==> src/rtl/t_chain_counter_pkg.sv <==
// t_chain_pkg: shared constants, direction type and load clamp helper for t_chain_counter
package t_chain_pkg;
  localparam int T_CHAIN_MAX_WIDTH = 16;
  typedef enum logic {DIR_DOWN = 1'b0, DIR_UP = 1'b1} dir_e;
  function automatic logic [T_CHAIN_MAX_WIDTH-1:0] clamp_load(input logic [T_CHAIN_MAX_WIDTH-1:0] val, input int mod);
    logic [31:0] v;
    v = {16'd0, val};
    return (v < 32'(mod)) ? val : T_CHAIN_MAX_WIDTH'(mod - 1);
  endfunction
endpackage

==> src/rtl/t_chain_counter_t_cell.sv <==
// t_cell: single toggle flip-flop (clk, sync active-high rst, t -> q)
module t_cell (
  input  logic clk,
  input  logic rst,
  input  logic t,
  output logic q
);
  logic q_d, q_q;
  always_comb q_d = q_q ^ t;
  always_ff @(posedge clk)
    if (rst) q_q <= 1'b0;
    else     q_q <= q_d;
  assign q = q_q;
endmodule

==> src/rtl/t_chain_counter.sv <==
// t_chain_counter: up/down modulo counter of WIDTH t_cells driven by t_vec = q ^ next; define T_CHAIN_COUNTER_SAT_EN to saturate instead of wrap
module t_chain_counter
  import t_chain_pkg::*;
#(
  parameter int WIDTH = 4,
  parameter int MOD   = 10
) (
  input  logic             clk,
  input  logic             rst,
  input  logic             en,
  input  logic             up,
  input  logic             load,
  input  logic [WIDTH-1:0] load_val,
  output logic [WIDTH-1:0] q,
  output logic             tc,
  output logic             wrap
);
  localparam logic [WIDTH-1:0] LAST = WIDTH'(MOD - 1);
  dir_e dir;
  logic [WIDTH-1:0] inc, dec, load_d, nxt, t_vec;
  logic wrap_d, wrap_q;
  assign dir = dir_e'(up);
  assign tc  = en & (((dir == DIR_UP) & (q == LAST)) | ((dir == DIR_DOWN) & (q == '0)));
  always_comb begin
    load_d = WIDTH'(clamp_load(T_CHAIN_MAX_WIDTH'(load_val), MOD));
`ifdef T_CHAIN_COUNTER_SAT_EN
    inc    = (q >= LAST) ? LAST : q + WIDTH'(1);
    dec    = (q > LAST) ? LAST : (q == '0) ? '0 : q - WIDTH'(1);
    wrap_d = 1'b0;
`else
    inc    = (q >= LAST) ? '0 : q + WIDTH'(1);
    dec    = ((q == '0) || (q > LAST)) ? LAST : q - WIDTH'(1);
    wrap_d = tc & ~load;
`endif
    nxt    = load ? load_d : en ? ((dir == DIR_UP) ? inc : dec) : q;
    t_vec  = q ^ nxt;
  end
  for (genvar i = 0; i < WIDTH; i++) begin : g_cell
    t_cell u_cell (.clk(clk), .rst(rst), .t(t_vec[i]), .q(q[i]));
  end
  always_ff @(posedge clk)
    if (rst) wrap_q <= 1'b0;
    else     wrap_q <= wrap_d;
  assign wrap = wrap_q;
endmodule

==> config.mk <==
export PLATFORM = ihp-sg13g2
export DESIGN_NAME = t_chain_counter
export DESIGN_NICKNAME = d
export VERILOG_FILES = /design/src/rtl/t_chain_counter_pkg.sv /design/src/rtl/t_chain_counter_t_cell.sv /design/src/rtl/t_chain_counter.sv
export SDC_FILE = /design/constraint.sdc
export NUM_CORES = 1
export LEC_CHECK = 0
export BUFFER_PORTS_ARGS = -buffer_cell sg13g2_buf_2
export CAP_MARGIN = 10
export CORE_MARGIN = 25
export CORE_UTILIZATION = 25
export CTS_CLUSTER_DIAMETER = 80
export CTS_CLUSTER_SIZE = 5
export DETAILED_ROUTE_END_ITERATION = 10
export PLACE_DENSITY = 0.47
export SETUP_SLACK_MARGIN = 0.02
export SKIP_CTS_REPAIR_TIMING = 1
export SYNTH_ARGS = -nofsm -noshare
export SYNTH_HDL_FRONTEND = slang
export SYNTH_HIERARCHICAL = 1
export SYNTH_SLANG_ARGS = --single-unit
==> constraint.sdc <==
create_clock -name clk -period 1.3 [get_ports clk]
set_input_delay 0.065 -clock clk [delete_from_list [all_inputs] [get_ports clk]]
set_output_delay 0.065 -clock clk [all_outputs]
set_load 0.005 [all_outputs]
==> ihp-sg13g2_excerpts/config.mk <==
# Excerpt of ihp-sg13g2/config.mk
# The design's config.mk overrides what is set with ?=.
export DONT_USE_CELLS += \
sg13g2_lgcp_1 \
sg13g2_sighold \
sg13g2_slgcp_1 \
sg13g2_dfrbp_2
export MIN_ROUTING_LAYER    ?= Metal2
export MAX_ROUTING_LAYER    ?= Metal5
==> ihp-sg13g2_excerpts/tech.lef <==
# Excerpt of ihp-sg13g2/lef/sg13g2_tech.lef
LAYER Metal1
  TYPE ROUTING ;
  DIRECTION HORIZONTAL ;
  PITCH 0.42 ;
  WIDTH 0.16 ;
END Metal1
LAYER Metal2
  TYPE ROUTING ;
  DIRECTION VERTICAL ;
  PITCH 0.48 ;
  WIDTH 0.20 ;
END Metal2
LAYER Metal3
  TYPE ROUTING ;
  DIRECTION HORIZONTAL ;
  PITCH 0.42 ;
  WIDTH 0.20 ;
END Metal3
LAYER Metal4
  TYPE ROUTING ;
  DIRECTION VERTICAL ;
  PITCH 0.48 ;
  WIDTH 0.20 ;
END Metal4
LAYER Metal5
  TYPE ROUTING ;
  DIRECTION HORIZONTAL ;
  PITCH 0.42 ;
  WIDTH 0.20 ;
END Metal5
# Excerpt of ihp-sg13g2/lef/sg13g2_stdcell.lef
SITE CoreSite
  CLASS CORE ;
  SIZE 0.48 BY 3.78 ;
END CoreSite
==> ihp-sg13g2_excerpts/setRC.tcl <==
# Excerpt of ihp-sg13g2/setRC.tcl
# Resistance in kohm and capacitance in pF, per um of wire. Final timing uses extracted values instead.
set_layer_rc -layer Metal2 -resistance 2.53519E-03 -capacitance 1.69121E-04
set_layer_rc -layer Metal3 -resistance 1.54329E-03 -capacitance 1.82832E-04
set_layer_rc -layer Metal4 -resistance 6.31424E-04 -capacitance 1.66454E-04
set_layer_rc -layer Metal5 -resistance 6.84051E-04 -capacitance 8.57431E-05
set_wire_rc -signal -resistance 2.07259E-03 -capacitance 1.73072E-04
set_wire_rc -clock -resistance 2.48603E-03 -capacitance 1.44812E-04
==> ihp-sg13g2_excerpts/cells.lib <==
/* An excerpt, not the whole library; the values are those that the flow read. It holds, for a
   selection of cell families, the type with the most total area after synthesis of run 1. It also
   covers part of the worst setup path after synthesis of run 1. Some of that path's arcs have their
   delay table, with only the index points near the path's slews and loads. Where several tables fit
   an arc's edges, the slowest sets its delay; tables that set no delay on this path are left out.
   Everything else is left out. */
/* ihp-sg13g2/lib/sg13g2_stdcell_typ_1p20V_25C.lib */
library (sg13g2_stdcell_typ_1p20V_25C) {
  delay_model : table_lookup;
  capacitive_load_unit (1,pf);
  leakage_power_unit : "1pW";
  time_unit : "1ns";
  voltage_unit : "1V";
  nom_temperature : 25;
  nom_voltage : 1.2;
  operating_conditions (sg13g2_stdcell_typ_1p20V_25C) {
    process : 1;
    temperature : 25;
    voltage : 1.2;
  }
  lu_table_template (TIMING_DELAY_7x7ds1) {
    variable_1 : input_net_transition;
    variable_2 : total_output_net_capacitance;
  }
  cell (sg13g2_a21oi_1) {
    area : 9.072;
    cell_leakage_power : 114.477;
    pin (Y) {
      direction : "output";
      function : "!((A1*A2)+B1)";
    }
    pin (A1) {
      direction : "input";
      capacitance : 0.00301392;
    }
    pin (A2) {
      direction : "input";
      capacitance : 0.00304949;
    }
    pin (B1) {
      direction : "input";
      capacitance : 0.00287829;
    }
  }
  cell (sg13g2_a221oi_1) {
    area : 14.5152;
    pin (Y) {
      direction : "output";
      function : "!((A1*A2)+(B1*B2)+C1)";
      timing () {
        related_pin : "B1";
        timing_sense : negative_unate;
        timing_type : combinational;
        when : "(A1 * !A2 * B2 * !C1)";
        cell_rise (TIMING_DELAY_7x7ds1) {
          index_1 ("0.0186, 0.0966");
          index_2 ("0.001, 0.0234, 0.039");
          values ( \
            "0.0954356, 0.296232, 0.433787", \
            "0.122105, 0.32595, 0.464102" \
          );
        }
      }
    }
    pin (A1) {
      direction : "input";
      capacitance : 0.00296655;
    }
    pin (A2) {
      direction : "input";
      capacitance : 0.00300247;
    }
    pin (B1) {
      direction : "input";
      capacitance : 0.00292453;
    }
    pin (B2) {
      direction : "input";
      capacitance : 0.00302059;
    }
    pin (C1) {
      direction : "input";
      capacitance : 0.0028559;
    }
  }
  cell (sg13g2_buf_8) {
    area : 23.5872;
    pin (X) {
      direction : "output";
      function : "A";
      timing () {
        related_pin : "A";
        timing_sense : positive_unate;
        timing_type : combinational;
        cell_fall (TIMING_DELAY_7x7ds1) {
          index_1 ("0.0186, 0.0966, 0.174");
          index_2 ("0.001, 0.1872");
          values ( \
            "0.0630408, 0.128584", \
            "0.100198, 0.166951", \
            "0.124937, 0.193854" \
          );
        }
      }
    }
    pin (A) {
      direction : "input";
      capacitance : 0.00856578;
    }
  }
  cell (sg13g2_dfrbpq_1) {
    area : 48.9888;
    cell_leakage_power : 510.516;
    pin (Q) {
      direction : "output";
      function : "IQ";
    }
    pin (CLK) {
      direction : "input";
      capacitance : 0.00276968;
    }
    pin (D) {
      direction : "input";
      capacitance : 0.00141962;
    }
    pin (RESET_B) {
      direction : "input";
      capacitance : 0.00508666;
    }
    ff (IQ,IQN) {
      clear : "RESET_B'";
      clocked_on : "CLK";
      next_state : "D";
    }
  }
  cell (sg13g2_mux2_1) {
    area : 18.144;
    pin (X) {
      direction : "output";
      function : "(!S*A0)+(S*A1)";
      timing () {
        related_pin : "S";
        timing_sense : negative_unate;
        timing_type : combinational;
        when : "(A0 * !A1)";
        cell_fall (TIMING_DELAY_7x7ds1) {
          index_1 ("0.0966, 0.174");
          index_2 ("0.001, 0.0234");
          values ( \
            "0.171992, 0.237997", \
            "0.193266, 0.259153" \
          );
        }
      }
    }
    pin (A0) {
      direction : "input";
      capacitance : 0.00278055;
    }
    pin (A1) {
      direction : "input";
      capacitance : 0.00288461;
    }
    pin (S) {
      direction : "input";
      capacitance : 0.00505031;
    }
  }
  cell (sg13g2_nor2_1) {
    area : 7.2576;
    cell_leakage_power : 82.9235;
    pin (Y) {
      direction : "output";
      function : "!(A+B)";
    }
    pin (A) {
      direction : "input";
      capacitance : 0.00304068;
    }
    pin (B) {
      direction : "input";
      capacitance : 0.00291906;
    }
  }
  cell (sg13g2_nor3_1) {
    area : 9.072;
    pin (Y) {
      direction : "output";
      function : "!(A+B+C)";
      timing () {
        related_pin : "A";
        timing_sense : negative_unate;
        timing_type : combinational;
        cell_rise (TIMING_DELAY_7x7ds1) {
          index_1 ("0.0186, 0.0966");
          index_2 ("0.001, 0.0234");
          values ( \
            "0.0767666, 0.275602", \
            "0.10234, 0.302984" \
          );
        }
      }
    }
    pin (A) {
      direction : "input";
      capacitance : 0.00301098;
    }
    pin (B) {
      direction : "input";
      capacitance : 0.00302226;
    }
    pin (C) {
      direction : "input";
      capacitance : 0.00289876;
    }
  }
  cell (sg13g2_xnor2_1) {
    area : 14.5152;
    cell_leakage_power : 194.767;
    pin (Y) {
      direction : "output";
      function : "!(A^B)";
      timing () {
        related_pin : "B";
        timing_sense : positive_unate;
        timing_type : combinational;
        when : "A";
        cell_rise (TIMING_DELAY_7x7ds1) {
          index_1 ("0.0186, 0.0966");
          index_2 ("0.001, 0.0234, 0.039");
          values ( \
            "0.0680719, 0.134896, 0.177704", \
            "0.100331, 0.168662, 0.211868" \
          );
        }
      }
    }
    pin (A) {
      direction : "input";
      capacitance : 0.00562179;
    }
    pin (B) {
      direction : "input";
      capacitance : 0.00508831;
    }
  }
}
# --- Use of the excerpt's cells after synthesis of run 1 ---
synth_cell_usage:
  columns: ["cell_type", "n", "area_um2"]
  rows:
  - ["dfrbpq_1", 5, 244.9]
  - ["a21oi_1", 10, 90.7]
  - ["nor2_1", 9, 65.3]
  - ["a221oi_1", 4, 58.1]
  - ["xnor2_1", 4, 58.1]
  - ["buf_8", 2, 47.2]
  - ["mux2_1", 1, 18.1]
  - ["nor3_1", 2, 18.1]
  - ["types not in the excerpt (19)", 42, 380.9]
  - ["all cells", 79, 981.5]

# --- Cell delays on the worst setup path before layout of run 1 ---
# OpenSTA, ideal clock, no wires.
synth_path_start:
  kind: "flip-flop to flip-flop"
  launch_clk_at_ns: 0.0000
synth_path_arcs:
  columns: ["cell_type", "arc", "edge_in_out", "in_slew_ns", "load_cap_pF", "arc_delay_ns"]
  rows:
  - ["dfrbpq_1", "CLK -> Q", "rise -> fall", 0.0000, 0.0190, 0.1894]
  - ["buf_8", "A -> X", "fall -> fall", 0.0661, 0.0281, 0.0953]
  - ["nor3_1", "A -> Y", "fall -> rise", 0.0276, 0.0051, 0.1161]
  - ["mux2_1", "S -> X", "rise -> fall", 0.1159, 0.0029, 0.1830]
  - ["a221oi_1", "B1 -> Y", "fall -> rise", 0.0371, 0.0054, 0.1418]
  - ["a21oi_1", "A2 -> Y", "rise -> fall", 0.1377, 0.0030, 0.0926]
  - ["a22oi_1", "A2 -> Y", "fall -> rise", 0.0598, 0.0051, 0.1016]
  - ["xnor2_1", "B -> Y", "rise -> rise", 0.0840, 0.0030, 0.1012]
  - ["nor2_1", "B -> Y", "rise -> fall", 0.0676, 0.0014, 0.0366]
synth_capture:
  arrival_ns: 1.0576
  t_required_ns: 1.1815
  path_slack_ns: 0.1240

==> results of run 1 <==
flip-flops by register name, indices dropped and copies added (netlist names):
register / count
g_cell.u_cell/q: 4
wrap: 1
power by group through the flow:
stage	Clock (mW)	Combinational [mW]	Sequential [mW]
2_1_floorplan	0	0.332	0.335
6_report	0.0838	0.447	0.336
3_5_place_dp	0	0.433	0.330
5_1_grt	0.0946	0.506	0.343
3_3_place_gp	0	0.441	0.330
4_1_cts	0.0865	0.435	0.327
through the flow:
stage               utilization  instances
finish                    0.308        100
global route              0.308        100
CTS                       0.301        100
detailed placement        0.293         96
global placement          0.293         96
floorplan                     -         79
routing by layer:
| metal | vias to the layer above | share of wire | track usage |
|---|---|---|---|
| Metal1 | 319 | - | - |
| Metal4 | 0 | 0.026 | 0 |
| Metal5 | - | 0 | 0 |
| Metal2 | 271 | 0.58 | 0.0740 |
| Metal3 | 18 | 0.39 | 0.0331 |
worst max-delay path, cell delays in order (launching register included):
cell	delay, ps
dfrbpq_1	240
buf_1	150
and4_2	220
nor4_2	50
or3_2	170
a22oi_1	100
xnor2_1	110
nor2_1	40
cells in the final DEF (no fill, tap or decap), types with 3 or more instances in the layout:
cell,n
nand3_1,3
nand2_1,4
nor2b_1,3
a22oi_1,3
a221oi_1,4
xnor2_1,4
a21oi_1,10
buf_2,19
nor2_1,9
buf_1,4
inv_1,7
nand2b_1,3
dfrbpq_1,4
o21ai_1,3
tiehi,5
synth_stat cells:
master	number	area [um^2]
nand3_1	3	27.2
dfrbpq_1	5	245
xnor2_1	4	58.1
a21o_1	1	12.7
and2_1	1	9.07
a22oi_1	3	32.5
or4_1	1	14.5
a221oi_1	4	58.1
nand2_1	4	29.0
inv_1	6	32.7
nor2b_1	3	27.2
buf_2	1	9.07
or2_1	1	9.07
nand4_1	1	10.9
buf_8	2	47.2
nor3_1	2	18.1
or3_2	1	14.5
tiehi	5	36.3
nor2_1	9	65.3
a21oi_1	10	90.7
or3_1	1	12.7
mux2_1	1	18.1
nor4_1	2	21.8
and4_2	1	16.3
o21ai_1	3	27.2
nand2b_1	3	27.2
or2_2	1	10.9
worst paths after layout:
| check | to | slack [ps] |
|---|---|---|
| worst min register to register | g_cell[3].u_cell/q | 500 |
| worst min-delay path | g_cell[2].u_cell/q | 80 |
| worst max-delay path | g_cell[2].u_cell/q | 110 |
| worst max register to register | g_cell[2].u_cell/q | 110 |
cell families after synthesis:
kind of cell / count (synthesis) / synth area share
other: 5 / 0.0370
AO/OA/AOI/OAI: 21 / 0.225
XOR/XNOR: 4 / 0.0592
AND/OR/NAND/NOR: 34 / 0.320
multiplexers: 1 / 0.0185
flip-flops: 5 / 0.250
buffers and inverters: 9 / 0.0906
area by class of cell:
cell class | instances | area share
Clock inverter | 1 | 0.00472
Clock buffer | 3 | 0.0236
Sequential cell | 5 | 0.214
Multi-Input combinational cell | 60 | 0.546
Inverter | 6 | 0.0283
Tie cell | 5 | 0.0315
Timing Repair Buffer | 20 | 0.151
==> flow_summary.toml, run 1 <==
[sta]
setup_tns_ps = 0
worstMarginPinSlew_ps = 205
finalCritPeriodShare = 0.916
relSlewSlack = 0.918
drv_fanout = 0
hold_violations = 0
fin_crit_ps = 1190
finalClockSkew_ps = 1.31
finalSetupViolations = 0
rsz0062_at_grt = "no"
hold_ws_ps = 79.0
fmax_ghz = 0.840
final_max_slew_viol_count = 0
timing.final.ws_setup_ps = 109

[synthesis]
ys_seq_area_frac = 0.250
synth-seq-cells = 5
synth.distinct_cells = 27
yosysWarnings = 7
syn_area_per_cell_um2 = 12.4
syn-num-nets = 88
syn_area_um2 = 982
netlist_instances = 79

[worst_setup_path]
reg2reg_from = "g_cell[2].u_cell/q"
required_ps = 1330
crit_path_start_kind = "flop"
rr_worst_depth = 7
worstSetupPathType = "reg2reg"
critPathCaptureType = "flop"
worstPathArrival_ps = 1220
crit_start = "g_cell[2].u_cell/q"
critPathMaxFanout = 6

[grt]
grtUsageTotal = 0.0255
overflow = 0
grt_max_degree = 9
grt_pass1_vias = 601
grt_first_pass_wirelength_mm = 3.64
antenna_found_initial = 0

[power_and_ir_drop]
p_leak_nw = 165
ir_worst_vdd_mv = 5.67
pwr-share-clk = 0.097
seq_power_share = 0.388
p_sw_frac = 0.370
intPower_mw = 0.546
combPwrFrac = 0.516
p_sw_mw = 0.321
powerDensity_nw_per_um2 = 753
finalPower_mw = 0.867

[die]
fp.dieW_um = 113
tap-cell-count = 0
initial_core_util = 0.262
dieArea_um2 = 12700
die_y_um = 113
io_pins = 15
rows = 16
fp.coreArea_um2 = 3740

[placement]
place_ws_ps = 28.1
dp.final_hpwl_mm = 1.90
place_area_um2 = 1100
io_buffers = 14
place_congestion = 0.470

[layout]
nNetsFinal = 110
regArea_um2 = 247
drive_gt1_frac = 0.250
multiInputGateArea_um2 = 630
area.growth.synth_to_final_pct = 17.4
nFillCells = 268
design_area_um2 = 1150
n_antenna_cell = 0

[drt]
vias = 608
drt_wl_total_mm = 2.25
metal4WireLength_um = 59
drcViolationCount = 0
dr.pass1.iters = 4
drt-initial-drc-count = 47
route.metal3.wl_um = 880
vias_per_cell = 6.08
drt-metal2-wl_mm = 1.31
final_antenna_net_count = 0
wire_per_inst_um = 22.5

[outcome]
status = "finished, final reports clean"

[min_path]
min_path_cells = 2
min_from = "rst"
hold_path_class = "in2reg"

[clock_network]
clk_pin_slew_ps = 40
cts_tree = "done"
clkSinkCount = 5
clk_latency_ps = 140
clk_path_buf_depth = 2
numCtsBuffers = 3
htree_num_levels = 1
clockRootBuffer = "buf_2"

[job]
max-cap-violations = 0
Power figures use the tool's default switching activity.
==> inputs of run 2 (changes only) <==
CORE_AREA = 25 25 88 91   (was not set)
CORE_MARGIN = not set   (was 25)
CORE_UTILIZATION = not set   (was 25)
DIE_AREA = 0 0 113 116   (was not set)
==> run 2 against run 1 <==
Sequential share of layout area decreased by 0.12 points. Clock power increased by 4.5%. Fmax decreased by 3.7%. Clock skew increased by 1.2 ps. Final area increased by 2.0%. Worst hold slack got worse by 7.0 ps. Via count increased by 0.99%. Non-clock buffer count increased by 3. Global-route usage decreased by 0.14 points. Critical path depth increased by 1. Sequential power increased by 3%. Largest power group unchanged.
==> flow_summary.toml, run 2 (synthesis gave the netlist of run 1 again) <==
[worst_setup_path]
reg2reg_from = "g_cell[1].u_cell/q"
worstPathArrival_ps = 1260
cpMaxStageDelayCell = "or4_1"
worstSetupPathType = "reg2reg"
crit_buf_inv = 2
crit_path_start_kind = "flop"
cp.depth = 8
path_common_cell = "buf_1"
critPathCaptureType = "flop"
rr_worst_depth = 8
worstSetupEndpoint = "g_cell[2].u_cell/q"
critPathMaxFanout = 7
crit_family = "simple AND/OR/NAND/NOR gates"
r2r_end = "g_cell[2].u_cell/q"
cpPeakStageDelay_ps = 220
cp_cell_sequence = "or4_1 > o21ai_1 > buf_1 > buf_1 > or3_2 > a22oi_1 > xnor2_1 > nor2_1"
reg2reg_slack_ps = 60
crit_start = "g_cell[1].u_cell/q"
required_ps = 1330

[layout]
drive_gt1_frac = 0.252
fin_util = 0.293
n_antenna_cell = 0
nNetsFinal = 113
layout_commonest_cell = "buf_2"
final_cell_mix = "buf_2, a21oi_1, nor2_1, buf_1, inv_1"
area.growth.synth_to_final_pct = 19.8
largest_reg_flops = 4
nFillCells = 293

[sta]
worstMarginPinSlew_ps = 202
fmax_ghz = 0.809
finalCritPeriodShare = 0.951
finalClockSkew_ps = 2.46
setup_tns_ps = 0
drv_fanout = 0
fin_crit_ps = 1240
hold_violations = 0
relSlewSlack = 0.920
final_max_slew_viol_count = 0
finalSetupViolations = 0
rsz0062_at_grt = "no"

[die]
rows = 17
fp.coreArea_um2 = 4010
fp.dieW_um = 113
initial_core_util = 0.245
io_pins = 15
dieArea_um2 = 13100
tap-cell-count = 0
die_y_um = 116

[drt]
drt-initial-drc-count = 74
dr.pass1.iters = 4
drt_wl_total_mm = 2.25
vias = 614
wire_per_inst_um = 21.9
drcViolationCount = 0
vias_per_cell = 5.96
final_antenna_net_count = 0

[power_and_ir_drop]
powerDensity_nw_per_um2 = 749
pwr-share-clk = 0.099
p_leak_nw = 179
p_sw_mw = 0.326
seq_power_share = 0.394
finalPower_mw = 0.881
p_sw_frac = 0.371
combPwrFrac = 0.506
intPower_mw = 0.554
ir_worst_vdd_mv = 3.13

[placement]
dp.final_hpwl_mm = 1.84
place_congestion = 0.465
io_buffers = 14

[clock_network]
clk_pin_slew_ps = 40
htree_num_levels = 1
numCtsBuffers = 3
cts_tree = "done"
clkSinkCount = 5
clk_latency_ps = 140
clockRootBuffer = "buf_2"
clk_path_buf_depth = 2

[grt]
antenna_found_initial = 0
overflow = 0
grtUsageTotal = 0.0241
grt_pass1_vias = 574
grt_max_degree = 9
grt_first_pass_wirelength_mm = 3.53

[job]
max-cap-violations = 0

[min_path]
hold_path_class = "in2reg"
min_path_cells = 2

[outcome]
status = "finished, final reports clean"
-- run 2: changes by cell type in the layout (fill, tap and decap cells not counted), sizes merged --
cell	delta
buf	+3
-- run 2: area by class of cell --
| class | instances | area [um^2] | area share |
|---|---|---|---|
| clock buffer | 3 | 27.2 | 0.0231 |
| clock inverter | 1 | 5.44 | 0.00463 |
| inverter | 6 | 34.5 | 0.0293 |
| multi-input combinational | 60 | 630 | 0.535 |
| sequential | 5 | 250 | 0.213 |
| tie | 5 | 36.3 | 0.0309 |
| timing repair buffer | 23 | 192 | 0.164 |
-- run 2: worst min path at each step --
stage | startpoint | endpoint
2_1_floorplan | rst | g_cell[0].u_cell/q
3_3_place_gp | rst | g_cell[3].u_cell/q
3_5_place_dp | rst | g_cell[1].u_cell/q
4_1_cts | rst | g_cell[1].u_cell/q
5_1_grt | rst | g_cell[1].u_cell/q
6_report | rst | g_cell[1].u_cell/q
-- run 2: power by group through the flow --
stage          sequential, mW  clock, mW  combinational (mW)
6_report                0.347     0.0876               0.446
5_1_grt                 0.355      0.100               0.510
4_1_cts                 0.330     0.0919               0.436
3_5_place_dp            0.333          0               0.432
3_3_place_gp            0.334          0               0.440
2_1_floorplan           0.335          0               0.332
-- run 2: worst register-to-register path, stage by stage, from the launching register on --
cell and delay [ps]:
dfrbpq_2 210, or4_1 220, o21ai_1 140, buf_1 110, buf_1 90, or3_2 90, a22oi_1 90, xnor2_1 110
nor2_1 50
-- run 2: through the flow --
step / instance area [um^2] / setup WS, ps / cells / hold slack [ps]
2_1_floorplan: 982 / 124 / 79 / 121
3_3_place_gp: 1100 / 55.1 / 97 / 225
3_5_place_dp: 1100 / 79.6 / 97 / 224
4_1_cts: 1140 / 55.7 / 101 / 65.7
5_1_grt: 1180 / 12.3 / 103 / 71.1
6_report: 1180 / 63.9 / 103 / 72.0
-- run 2: metal layers --
layer	GRT usage	vias to the layer above	wire length [um]
Metal5	0	-	0
Metal4	0	0	52
Metal3	0.0319	8	824
Metal2	0.0682	286	1380
Metal1	-	320	-
==> inputs of run 3 (changes only) <==
REMOVE_ABC_BUFFERS = 1   (was not set)
==> run 3 against run 2 <==
Clock skew is 0.79 ps higher. Largest cell class unchanged. Worst hold slack worse by 1.8 ps. Combinational power is 4.7% lower. Clock power is 2% lower. Highest routed layer unchanged. Global-route usage hardly changed. Fmax is 5.1% higher. Clock-buffer cell count stayed put.
==> flow_summary.toml, run 3 (synthesis gave the netlist of run 1 again) <==
[grt]
grt_pass1_vias = 528
overflow = 0
grtUsageTotal = 0.0244
grt_first_pass_wirelength_mm = 3.44
grt_max_degree = 9
antenna_found_initial = 0

[drt]
wire_per_inst_um = 22.5
final_antenna_net_count = 0
drt_wl_total_mm = 2.27
drcViolationCount = 0
vias_per_cell = 5.68
drt-metal2-wl_mm = 1.32
dr.pass1.iters = 6
route.metal3.wl_um = 928
drt-initial-drc-count = 60
metal4WireLength_um = 20
vias = 574

[power_and_ir_drop]
ir_worst_vdd_mv = 3.92
p_leak_nw = 177
powerDensity_nw_per_um2 = 744

[sta]
timing.final.ws_setup_ps = 123
rsz0062_at_grt = "no"
finalCritPeriodShare = 0.905
fmax_ghz = 0.850
drv_fanout = 0
hold_violations = 0
relSlewSlack = 0.916
finalClockSkew_ps = 3.26
fin_crit_ps = 1180
worstMarginPinSlew_ps = 210
final_max_slew_viol_count = 0
finalSetupViolations = 0
setup_tns_ps = 0

[clock_network]
htree_num_levels = 1
cts_tree = "done"
numCtsBuffers = 3
clk_path_buf_depth = 2
clk_pin_slew_ps = 40
clk_latency_ps = 140
clockRootBuffer = "buf_2"
clkSinkCount = 5

[layout]
area.growth.synth_to_final_pct = 16.3
layout_commonest_cell = "buf_2"
largest_reg_flops = 4
n_antenna_cell = 0
final_cell_mix = "buf_2, a21oi_1, nor2_1"
nNetsFinal = 111
drive_gt1_frac = 0.228

[die]
fp.dieW_um = 113
rows = 17
initial_core_util = 0.245
fp.coreArea_um2 = 4010
io_pins = 15
tap-cell-count = 0
die_y_um = 116
dieArea_um2 = 13100

[min_path]
hold_path_class = "in2reg"

[worst_setup_path]
cp_cell_sequence = "nor3_1 > mux2_1 > a221oi_1 > a21oi_1 > a22oi_1 > xnor2_1 > nor2_1"
required_ps = 1330
cpMaxStageDelayCell = "dfrbpq_2"
worstPathArrival_ps = 1200
crit_path_start_kind = "flop"
critPathCaptureType = "flop"
cpPeakStageDelay_ps = 220
worstSetupPathType = "reg2reg"
critPathMaxFanout = 8

[job]
max-cap-violations = 0

[outcome]
status = "finished, final reports clean"

[placement]
dp.final_hpwl_mm = 1.87
place_ws_ps = 95.7
place_congestion = 0.488
io_buffers = 14
-- run 3: cell count changes in the layout (fill, tap and decap cells not counted), sizes merged --
cell  delta
buf      -2
-- run 3: where the power goes --
group	internal, mW	switching [mW]	total [mW]
registers	0.289	0.0494	0.338
clock network	0.0475	0.0385	0.0862
logic	0.205	0.220	0.425
-- run 3: layer usage --
layer	part of all wire	track usage	up-vias
Metal2	0.58	0.0633	250
Metal3	0.41	0.0370	6
Metal5	0	0	-
Metal4	0.0088	0	0
Metal1	-	-	318
-- run 3: path summary, 6_finish.rpt --
path / from / endpoint / slack [ps] / depth (start not counted)
hold reg to reg: g_cell[0].u_cell/q / g_cell[0].u_cell/q / 360 / 2
setup reg to reg: g_cell[1].u_cell/q / g_cell[3].u_cell/q / 120 / 7
setup / recovery: g_cell[1].u_cell/q / g_cell[3].u_cell/q / 120 / 7
hold / removal: rst / g_cell[2].u_cell/q / 70 / 2
-- run 3: metrics by stage --
step	cell area, um^2	total power, mW	instances	hold WS [ps]	util
3_5_place_dp	1100	0.757	96	226	0.273
4_1_cts	1130	0.846	100	70.6	0.281
3_3_place_gp	1100	0.762	96	233	0.273
6_report	1140	0.849	101	70.2	0.285
5_1_grt	1140	0.926	101	67.9	0.285
2_1_floorplan	925	0.602	76	121	-
-- run 3: critical path: cells and delay by family, from the launching register on --
family,cells,cell delay [ps]
compound gates,3,370
xor+xnor,1,110
flops,1,220
mux,1,190
simple gates,2,180
-- run 3: layout make-up --
type | instances | area (um^2)
fill | 304 | 2870
multi-input combinational | 60 | 611
sequential | 5 | 249
timing repair buffer | 21 | 180
tie | 5 | 36.3
inverter | 6 | 32.7
clock buffer | 3 | 27.2
clock inverter | 1 | 5.44
